--- config.mk ---
export PLATFORM = ihp-sg13g2
export DESIGN_NAME = ternary_weight_unpacker
export DESIGN_NICKNAME = d
export VERILOG_FILES = /design/src/rtl/ternary_pkg.sv /design/src/rtl/trit_divmod3.sv /design/src/rtl/ternary_weight_unpacker.sv
export SDC_FILE = /design/constraint.sdc
export NUM_CORES = 1
export LEC_CHECK = 0
export BUFFER_PORTS_ARGS = -buffer_cell sg13g2_buf_2
export CAP_MARGIN = 20
export CORE_MARGIN = 20
export CORE_UTILIZATION = 59
export DETAILED_ROUTE_END_ITERATION = 8
export HOLD_SLACK_MARGIN = 0.1
export PLACE_DENSITY = 0.94
export SLEW_MARGIN = 20
export SYNTH_ARGS = -nofsm -noshare
export SYNTH_HDL_FRONTEND = slang
export SYNTH_HIERARCHICAL = 1
export SYNTH_SLANG_ARGS = --single-unit
--- constraint.sdc ---
create_clock -name clk -period 2.73 [get_ports clk]
set_clock_uncertainty 0.15 [all_clocks]
set_input_delay 0.273 -clock clk [delete_from_list [all_inputs] [get_ports clk]]
set_output_delay 0.273 -clock clk [all_outputs]
set_load 0.005 [all_outputs]
--- src/rtl/ternary_pkg.sv ---
// Shared trit encoding, base-3 packing constants and unpacker FSM states.
// Pure declarations: no latency, no flow control.
package ternary_pkg;

    typedef logic [1:0] trit_t;

    localparam trit_t TRIT_NEG  = 2'b00;
    localparam trit_t TRIT_ZERO = 2'b01;
    localparam trit_t TRIT_POS  = 2'b10;

    localparam int         TRITS_PER_BYTE = 5;
    localparam logic [7:0] PACK_MAX       = 8'd242;
    localparam logic [7:0] PACK_ZERO      = 8'd121;

    typedef enum logic [1:0] {
        ST_IDLE,
        ST_UNPACK,
        ST_OUT
    } state_e;

endpackage

--- src/rtl/trit_divmod3.sv ---
// Combinational split of a byte into quotient and remainder by 3 (one base-3 digit).
// Zero latency, no flow control; multiply-by-171 >> 9 is exact for inputs below 512.
module trit_divmod3
    import ternary_pkg::*;
(
    input  logic [7:0] r_i,
    output logic [7:0] quot_o,
    output trit_t      rem_o
);

    assign quot_o = 8'(({8'd0, r_i} * 16'd171) >> 9);
    assign rem_o  = 2'(r_i - 8'(quot_o * 8'd3));

endmodule

--- src/rtl/ternary_weight_unpacker.sv ---
// Unpacks base-3 packed weight bytes (5 trits each) into LANES-wide trit beats; TRIT_STATS_EN adds trit counters.
// One trit per cycle, beat valid the cycle after the filling trit; input stalls while unpacking or holding a beat.
module ternary_weight_unpacker
    import ternary_pkg::*;
#(
    parameter int LANES  = 27,
    parameter int STAT_W = 32
) (
    input  logic                       clk,
    input  logic                       reset,
    input  logic                       s_valid,
    output logic                       s_ready,
    input  logic [7:0]                 s_data,
    input  logic                       s_last,
    output logic                       m_valid,
    input  logic                       m_ready,
    output logic [2*LANES-1:0]         m_data,
    output logic [$clog2(LANES+1)-1:0] m_count,
    output logic                       m_last,
    output logic                       err_invalid,
    input  logic                       err_clear
`ifdef TRIT_STATS_EN
    ,
    input  logic                       stat_clear,
    output logic [STAT_W-1:0]          stat_neg,
    output logic [STAT_W-1:0]          stat_zero,
    output logic [STAT_W-1:0]          stat_pos
`endif
);

    localparam int                 CW         = $clog2(LANES + 1);
    localparam logic [2*LANES-1:0] LANES_IDLE = {LANES{TRIT_ZERO}};

    if (LANES < 1 || LANES > 64 || STAT_W < 1) begin : g_bad_param
        $error("ternary_weight_unpacker: illegal LANES/STAT_W");
    end

    state_e             state_q, state_d;
    logic [7:0]         r_q, r_d;
    logic [2:0]         dig_q, dig_d;
    logic               last_q, last_d;
    logic [CW-1:0]      cnt_q, cnt_d;
    logic [2*LANES-1:0] lanes_q, lanes_d;
    logic               err_q, err_d;
    logic               rdy_q;

    logic [7:0] quot;
    trit_t      rem;
    logic       s_fire, bad_byte, dig_done, grp_full;

    trit_divmod3 u_divmod3 (
        .r_i    (r_q),
        .quot_o (quot),
        .rem_o  (rem)
    );

    assign s_ready  = rdy_q & (state_q == ST_IDLE);
    assign s_fire   = s_ready & s_valid;
    assign bad_byte = s_data > PACK_MAX;
    assign dig_done = dig_q == 3'd1;
    assign grp_full = cnt_q == CW'(LANES - 1);

    always_comb begin
        state_d = state_q;
        r_d     = r_q;
        dig_d   = dig_q;
        last_d  = last_q;
        cnt_d   = cnt_q;
        lanes_d = lanes_q;
        case (state_q)
            ST_IDLE: begin
                if (s_fire) begin
                    state_d = ST_UNPACK;
                    r_d     = bad_byte ? PACK_ZERO : s_data;
                    dig_d   = 3'(TRITS_PER_BYTE);
                    last_d  = s_last;
                end
            end
            ST_UNPACK: begin
                for (int i = 0; i < LANES; i++) begin
                    if (CW'(i) == cnt_q) lanes_d[2*i +: 2] = rem;
                end
                r_d   = quot;
                cnt_d = cnt_q + 1'b1;
                dig_d = dig_q - 3'd1;
                if (grp_full || (dig_done && last_q)) state_d = ST_OUT;
                else if (dig_done)                    state_d = ST_IDLE;
            end
            ST_OUT: begin
                if (m_ready) begin
                    lanes_d = LANES_IDLE;
                    cnt_d   = '0;
                    state_d = (dig_q != 3'd0) ? ST_UNPACK : ST_IDLE;
                end
            end
            default: state_d = ST_IDLE;
        endcase
    end

    // A new invalid byte must not be lost to a same-cycle clear.
    assign err_d = (err_q & ~err_clear) | (s_fire & bad_byte);

    always_ff @(posedge clk or posedge reset) begin
        if (reset) begin
            state_q <= ST_IDLE;
            r_q     <= '0;
            dig_q   <= '0;
            last_q  <= 1'b0;
            cnt_q   <= '0;
            lanes_q <= LANES_IDLE;
            err_q   <= 1'b0;
            rdy_q   <= 1'b0;
        end else begin
            state_q <= state_d;
            r_q     <= r_d;
            dig_q   <= dig_d;
            last_q  <= last_d;
            cnt_q   <= cnt_d;
            lanes_q <= lanes_d;
            err_q   <= err_d;
            rdy_q   <= 1'b1;
        end
    end

    assign m_valid     = state_q == ST_OUT;
    assign m_data      = lanes_q;
    assign m_count     = cnt_q;
    assign m_last      = m_valid & last_q & (dig_q == 3'd0);
    assign err_invalid = err_q;

`ifdef TRIT_STATS_EN
    logic [STAT_W-1:0] neg_q, zero_q, pos_q;

    always_ff @(posedge clk or posedge reset) begin
        if (reset) begin
            neg_q  <= '0;
            zero_q <= '0;
            pos_q  <= '0;
        end else if (stat_clear) begin
            neg_q  <= '0;
            zero_q <= '0;
            pos_q  <= '0;
        end else if (state_q == ST_UNPACK) begin
            case (rem)
                TRIT_NEG:  if (~&neg_q)  neg_q  <= neg_q + 1'b1;
                TRIT_ZERO: if (~&zero_q) zero_q <= zero_q + 1'b1;
                TRIT_POS:  if (~&pos_q)  pos_q  <= pos_q + 1'b1;
                default:   ;
            endcase
        end
    end

    assign stat_neg  = neg_q;
    assign stat_zero = zero_q;
    assign stat_pos  = pos_q;
`endif

endmodule

# After elaboration in Yosys (flattened, before gate mapping)

Cells that the tools add are included.

Bits in registers: 75
Latch bits: 0
Memory bits (writable): 0
ROM bits: 0
Memories: 0

$add $sub $neg: 3
Multipliers: 2
Divide/modulo/power cells: 0
$lt $le $gt $ge: 1
Equality and inequality tests: 60
Shifts and indexed selects: 0
Muxes and demuxes: 42
Bitwise logic cells: 8
Reductions and logical operators: 39

Operators with widths:

| operator             | count |
|---|---|
| $pmux 54 s2          | 1 |
| $reduce_and 3->1     | 28 |
| $mux 2               | 31 |
| $ne 2x2->1 const B   | 28 |
| $eq 5x5->1 const A   | 11 |
| $mux 54              | 1 |
| $eq 4x5->1 const A   | 8 |
| $eq 3x5->1 const A   | 4 |
| $mul 8x8->16 const B | 1 |
| $mux 8               | 2 |
| $pmux 8 s2           | 1 |
| $eq 2x5->1 const A   | 2 |
| $pmux 5 s2           | 1 |
| $gt 8x8->1 const B   | 1 |
| $mul 7x2->2 const B  | 1 |
| $and 1x1->1          | 6 |
| $pmux 2 s3           | 1 |
| $pmux 3 s2           | 1 |
| $reduce_and 2->1     | 3 |
| $add 5x1->5 const B  | 1 |
| $eq 1x5->1 const A   | 1 |
| $eq 5x5->1 const B   | 1 |
| $logic_not 5->1      | 1 |
| $mux 5               | 1 |
| other kinds (17)     | 18 |

# Logic depth before layout (Yosys ltp)

Gate-level depths: netlist of run 1.

Word-level depth: 5
Depth in mapped cells: 18
Depth with buffers taken out: 14

# By module

Netlist of run 1, hierarchy kept.

Modules (own cells, without submodules):

| module                  | times used | cells each | area each (µm²) |
|---|---|---|---|
| ternary_weight_unpacker | 1          | 364        | 6733.1 |
| trit_divmod3            | 1          | 241        | 2389.2 |

# Worst setup path before layout of run 1

Ideal clock, no wire load.

Path kind: reg2reg
Start: register r_q[1]
End: register lanes_q[27], in the netlist m_data[27]
Arrival: 2.201 ns
Path slack: 0.261 ns
Stages on the path, launching flop included: 16
Path buffers: 2
Path through: dfrbpq_1 > xor2_1 > xnor2_1 > mux2_1 > nor3_1 > nor2_1 > a21o_1 > a22oi_1 > xor2_1 > nand2_1 > xnor2_1 > xnor2_1 > nor2b_1 > buf_1 > buf_1 > mux2_1

Cells in the longest elaborated chain, start to end: 5

RTL lines:

| element                | line                           | RTL |
|---|---|---|
| from (decl)            | ternary_weight_unpacker.sv:39  | `logic [7:0] r_q, r_d;` |
| from (signal assigned) | ternary_weight_unpacker.sv:115 | `r_q <= r_d;` |
| $mul 8x8->16           | trit_divmod3.sv:11             | `assign quot_o = 8'(({8'd0, r_i} * 16'd171) >> 9);` |
| named net quot[0]      | ternary_weight_unpacker.sv:47  | `logic [7:0] quot;` |
| $mul 7x2->2            | trit_divmod3.sv:12             | `assign rem_o = 2'(r_i - 8'(quot_o * 8'd3));` |
| $sub 2x2->2            | trit_divmod3.sv:12             |  |
| named net rem[1]       | ternary_weight_unpacker.sv:48  | `trit_t rem;` |
| $mux 2                 | ternary_weight_unpacker.sv:81  | `if (CW'(i) == cnt_q) lanes_d[2*i +: 2] = rem;` |
| $pmux 54 s2            | ternary_weight_unpacker.sv:70  | `case (state_q)` |
| to (signal assigned)   | ternary_weight_unpacker.sv:119 | `lanes_q <= lanes_d;` |
| to (decl)              | ternary_weight_unpacker.sv:43  | `logic [2*LANES-1:0] lanes_q, lanes_d;` |

The timed path passes the listed nets, and every way through them passes these cells. The select of a mux whose other input is x is not followed.
A chain may end at the register's enable or synchronous reset.

# Final worst setup path of run 1

Start: register r_q[4]
End: register r_q[2]

Cells in the longest elaborated chain, start to end: 2

RTL lines:

| element           | line |
|---|---|
| $mul 8x8->16      | trit_divmod3.sv:11 |
| named net quot[2] | ternary_weight_unpacker.sv:47 |
| $pmux 8 s2        | ternary_weight_unpacker.sv:70 |

The timed path passes the listed nets, and every way through them passes these cells.

==> out/metrics.cfg, run 1 <==
[outcome]
status = complete, but fails checks
violations = max-fanout violations

[timing]
fin_crit_sh_pct = 95.4
period_minus_slack_ns = 2.60
fmax_mhz = 384
hold_violations = 0
relSlewSlack_pct = 84.3
drv_fanout = 1
setup_violations = 0
maxSlewViolCount = 0
worst_slew_pin_slew_ns = 0.393
hold_slack_ns = 0.125
finalSetupTns_ns = 0

[synth]
synth_top_area_share_pct = 40.3
synth_commonest_cells = dfrbpq_1 (75), and2_1 (62), mux2_1 (60)
syn_nets = 619
yosys.area.top_type = dfrbpq_1
ys_seq_elements = 75
synth_area_leaders = dfrbpq_1 (40%), mux2_1 (12%), and2_1 (6.2%)
synth_compound_area_share_pct = 12.5
yosysSeqAreaShare_pct = 40.3
avgSynthCellArea_sq_um = 15.1
synth_cells = 605
synth_comb_area_leader = simple AND/OR/NAND/NOR gates
yosysMostFrequentCell = dfrbpq_1
synthMuxAreaShare_pct = 11.9
synth_flop_cell = dfrbpq_1
synth_xor_area_share_pct = 5.41
synth_area_sq_mm = 0.00912
ys_warn_count = 4
synth_cell_types = 32
synth-simple-area-share_pct = 23.0

[critical_path]
r2r-start = r_q[4]
crit_slowest_cell = dlygate4sd3_1
rrSetupSlack_ns = 0.13
worstPathCellList = buf_2, xnor2_1, buf_1, buf_1, nand3_1, nand4_1, xnor2_1, nand2_1, a22oi_1, o21ai_1, o21ai_1, xnor2_1, a22oi_1, dlygate4sd3_1, a21oi_1
path_class = flip-flop to flip-flop
reg2regPathDepth = 15
critPathMaxStageDelay_ns = 0.40
cp_common_cell = xnor2_1
cp_num_buf_inv = 4
r2r-end = r_q[2]
crit_path_end_kind = flip-flop
worst_ep_required_time_ns = 2.78
crit_fanout = 8
worstSetupStartpointType = flip-flop
cp_data_arrival_time_ns = 2.66
critical-path-top-delay-family = buffers and inverters

[route]
finalWirelength_um = 21200
via_per_inst = 6.83
dr.pass1.iters = 5
drc_errors = 0
drtIter0Drc = 504
vias = 5205
wl_per_cell_um = 27.9
postRouteAntennaNets = 0

[global_routing]
grt_usage_pct = 10.3
grt_pass1_vias = 4805
grt_pass1_wl_um = 32200
antenna_found_initial = 0
grt_overflow = 0
grt_max_degree = 17

[floorplanning]
die_height_um = 164
rows = 32
start_util_pct = 60.9
coreArea_sq_mm = 0.0150
die_x_um = 164
dieArea_sq_mm = 0.0270
num_io_pins = 77
taps = 0

[clock_tree]
cts_buffers = 17
cts_tree = built
max-clock-path-buffers = 2
clk_pin_slew_ns = 0.03
cts_root_buf = buf_4
cts.sinks = 75
clock_latency_ns = 0.33
htreeDepth = 4

[min_path]
hp-start = s_valid
hold_class = input port to flip-flop
hold-path-endpoint = last_q
hold_depth = 3

[run]
maxCapViolCount = 0

[final_layout]
stdcell_count = 762
n_fill_cell = 607
n_antenna_cell = 0
multi_input_area_sq_mm = 0.00483
area_growth_pct = 18.3
drive_gt1_share_pct = 15.6
nNetsFinal = 773
layout.area.seq_sq_mm = 0.00368

[place]
dp_cells = 711
hpwlAfterDp_um = 15500
io_buffers = 76
gp_congestion = 0.546

-- how the worst max path moves through the flow --
| stage | startpoint | endpoint | slack (ns) | depth (start not counted) |
|---|---|---|---|---|
| floorplan | r_q[1] | m_data[27] | 0.26 | 15 |
| global route | r_q[3] | m_data[31] | -0.04 | 16 |
| CTS | r_q[3] | m_data[9] | 0.04 | 17 |
| finish | r_q[4] | r_q[2] | 0.13 | 15 |
| detailed placement | r_q[1] | r_q[3] | 0.04 | 15 |
| global placement | r_q[2] | r_q[3] | 0.17 | 14 |
-- sequential cells by signal (all words and copies together), names as in the netlist --
register,count
r_q,8
m_count,5
err_invalid,1
last_q,1
state_q,2
dig_q,3
rdy_q,1
m_data,54
-- cell type report --
type	count	share of cell area, %
tie cells	2	0.134
flip-flops and latches	75	34.1
repair buffers	179	14.9
inverters	44	2.22
clock buffers	17	3.63
multi-input cells	440	44.7
clock inverters	5	0.252
-- per-stage QoR --
step / area [sq um] / util (%) / setup WS (ns)
3_5_place_dp: 10000 / 66.7 / 0.0382
2_1_floorplan: 9120 / - / 0.261
4_1_cts: 10600 / 71.1 / 0.0443
5_1_grt: 10800 / 72.1 / -0.0389
3_3_place_gp: 10000 / 66.7 / 0.168
6_report: 10800 / 72.1 / 0.126
-- cell usage in the layout, fill, tap and decap left out, types with 6 or more instances in the layout --
master	n
a21o_1	14
a221oi_1	10
nand3b_1	6
a21oi_1	31
nand3_1	31
xor2_1	8
buf_2	87
nand2_1	32
a22oi_1	14
dlygate4sd3_1	13
buf_8	17
and2_1	61
nor3_1	13
inv_1	49
xnor2_1	26
nand2b_1	14
o21ai_1	39
buf_1	75
nand4_1	7
dfrbpq_1	72
nor2b_1	14
nor2_1	38
mux2_1	60
-- cell families after synthesis --
family	Yosys count
and+or+nand+nor	236
AOI/OAI and AO/OA	110
muxes	60
other	2
DFF	75
buffers and inverters	88
xor gates and xnor gates	34
-- worst reg2reg max path, delay by kind of cell (launching register included) --
| family | cells | stage delay [ns] |
|---|---|---|
| xor gates and xnor gates | 3 | 0.51 |
| AOI/OAI and AO/OA | 5 | 0.56 |
| DFF | 1 | 0.26 |
| buffers and inverters | 4 | 0.77 |
| and+or+nand+nor | 3 | 0.22 |
-- metal layers --
layer	up-vias	track usage [%]	wire length (um)
Metal1	2420	-	-
Metal2	2459	27.1	10700
Metal3	318	15.1	8940
Metal4	8	0.528	1600
Metal5	-	0	12
-- what timing repair did --
| item | 4_1_cts | 5_1_grt |
|---|---|---|
| pin swaps | 1 | 9 |
| gates resized for setup | 0 | 13 |
| setup buffers | 2 | 14 |
| endpoints found under the setup margin | 1 | 17 |
| hold buffers | 13 | 0 |
| hold endpoints to repair | 11 | 0 |
Power of run 1 is left out: the tool's default activity adds up to more than one toggle a clock period on the data nets, which glitch-free logic cannot reach.
==> run 2: changes to the inputs <==
CTS_BUF_LIST = sg13g2_buf_16   (was default)
==> out/metrics.cfg, run 2 (synthesis gave the netlist of run 1 again) <==
[outcome]
status = complete, but fails checks  ; unchanged
violations = max-fanout violations  ; unchanged

[final_layout]
final_cell_mix = buf_2 (88), dfrbpq_1 (73), buf_1 (67), and2_1 (61), mux2_1 (60)  ; was buf_2 (87), buf_1 (75), dfrbpq_1 (72), and2_1 (61), mux2_1 (60)
stdcell_count = 743  ; was 762
layout_commonest_cell = buf_2  ; unchanged
largest_register_ffs = 54  ; unchanged
nNetsFinal = 754  ; was 773
n_fill_cell = 600  ; was 607
n_antenna_cell = 0  ; unchanged
area_growth_pct = 19.7  ; was 18.3%
drive_gt1_share_pct = 16.2  ; was 15.6%

[place]
gp_congestion = 0.546  ; unchanged
dp_cells = 711  ; unchanged
hpwlAfterDp_um = 15500  ; unchanged
io_buffers = 76  ; unchanged

[global_routing]
antenna_found_initial = 0  ; unchanged
grt_pass1_vias = 4745  ; was 4805
grt_overflow = 0  ; unchanged
grt_usage_pct = 10.5  ; was 10.3%
grt_max_degree = 17  ; unchanged
metal2_usage_pct = 28.5  ; was 27.1%
busiest_layer = Metal2  ; unchanged
grt_pass1_wl_um = 32600  ; was 32200 um
gr-usage-metal3_pct = 14.9  ; was 15.1%
grt_use_metal4_pct = 0.460  ; was 0.528%

[min_path]
hold_class = input port to flip-flop  ; unchanged
hold_depth = 2  ; was 3

[clock_tree]
max-clock-path-buffers = 2  ; unchanged
htreeDepth = 4  ; unchanged
clock_latency_ns = 0.21  ; was 0.33 ns
cts_root_buf = buf_16  ; was buf_4
clk_pin_slew_ns = 0.02  ; was 0.03 ns
cts_buffers = 17  ; unchanged
cts.sinks = 75  ; unchanged
cts_tree = built  ; unchanged

[run]
maxCapViolCount = 0  ; unchanged

[route]
vias = 5178  ; was 5205
finalWirelength_um = 21600  ; was 21200 um
drtIter0Drc = 478  ; was 504
drc_errors = 0  ; unchanged
dr.pass1.iters = 5  ; unchanged
postRouteAntennaNets = 0  ; unchanged
via_per_inst = 6.97  ; was 6.83
wl_per_cell_um = 29.1  ; was 27.9 um

[critical_path]
worstSetupStartpointType = flip-flop  ; unchanged
path_class = flip-flop to flip-flop  ; unchanged
reg2regPathDepth = 17  ; was 15
worst_ep_required_time_ns = 2.68  ; was 2.78 ns
cp_data_arrival_time_ns = 2.62  ; was 2.66 ns
crit_fanout = 8  ; unchanged
crit_path_end_kind = flip-flop  ; unchanged

[timing]
fin_crit_sh_pct = 98.0  ; was 95.4%
hold_violations = 0  ; unchanged
finalSetupTns_ns = 0  ; unchanged
worst_slew_pin_slew_ns = 0.367  ; was 0.393 ns
drv_fanout = 1  ; unchanged
hold_slack_ns = 0.107  ; was 0.125 ns
fmax_mhz = 374  ; was 384 MHz
relSlewSlack_pct = 85.3  ; was 84.3%
period_minus_slack_ns = 2.68  ; was 2.60 ns
setup_violations = 0  ; unchanged
maxSlewViolCount = 0  ; unchanged

[floorplanning]
taps = 0  ; unchanged
die_height_um = 164  ; unchanged
coreArea_sq_mm = 0.0150  ; unchanged
dieArea_sq_mm = 0.0270  ; unchanged
rows = 32  ; unchanged
die_x_um = 164  ; unchanged
start_util_pct = 60.9  ; unchanged
num_io_pins = 77  ; unchanged

-- run 2: layout make-up --
cell class / instances / area, sq um / area share (%)
timing repair buffer: 160 / 1360 / 12.4
tie: 2 / 14.5 / 0.133
clock inverter: 5 / 27.2 / 0.249
multi-input combinational: 440 / 4830 / 44.2
inverter: 44 / 240 / 2.19
sequential: 75 / 3680 / 33.7
clock buffer: 17 / 771 / 7.06
-- run 2: metal layers --
metal / vias to the layer above / routed length, um
Metal1: 2382 / -
Metal3: 360 / 8740
Metal2: 2412 / 10900
Metal4: 24 / 1800
Metal5: - / 144
-- run 2: metrics by stage --
step	setup WS, ns	util (%)	cell area [sq um]
4_1_cts	0.00152	72.1	10800
6_report	0.0541	72.9	10900
3_3_place_gp	0.168	66.7	10000
5_1_grt	-0.0778	72.9	10900
2_1_floorplan	0.261	-	9120
3_5_place_dp	0.0382	66.7	10000
-- run 2: final timing paths --
kind,from,end,slack [ns]
worst max-delay path,r_q[0],m_data[5],0.05
worst min-delay path,s_last,last_q,0.11
worst max register to register,r_q[0],m_data[5],0.05
worst min register to register,m_data[50],m_data[50],0.14
max in group asynchronous,reset,m_data[22],1.40
min in group asynchronous,reset,dig_q[1],0.24
-- run 2: critical path, cell delays in order (launching register included) --
cell      delay [ns]
dfrbpq_1        0.24
xnor2_1         0.17
xnor2_1         0.23
buf_1           0.13
buf_1           0.07
nand3_1         0.08
nand4_1         0.07
xnor2_1         0.15
nand2_1         0.09
a22oi_1         0.13
xor2_1          0.17
nand2_1         0.10
xnor2_1         0.13
xnor2_1         0.12
nor2b_2         0.14
buf_4           0.14
buf_4           0.12
mux2_1          0.11
-- run 2: what timing repair did --
action	4_1_cts	5_1_grt
resized for setup	1	15
pin swaps	0	9
setup buffers	0	9
gates cloned	0	0
endpoints found under the setup margin	8	30
hold buffers	0	1
endpoints found under the hold margin	0	1
Power of run 2 is left out for the same reason.
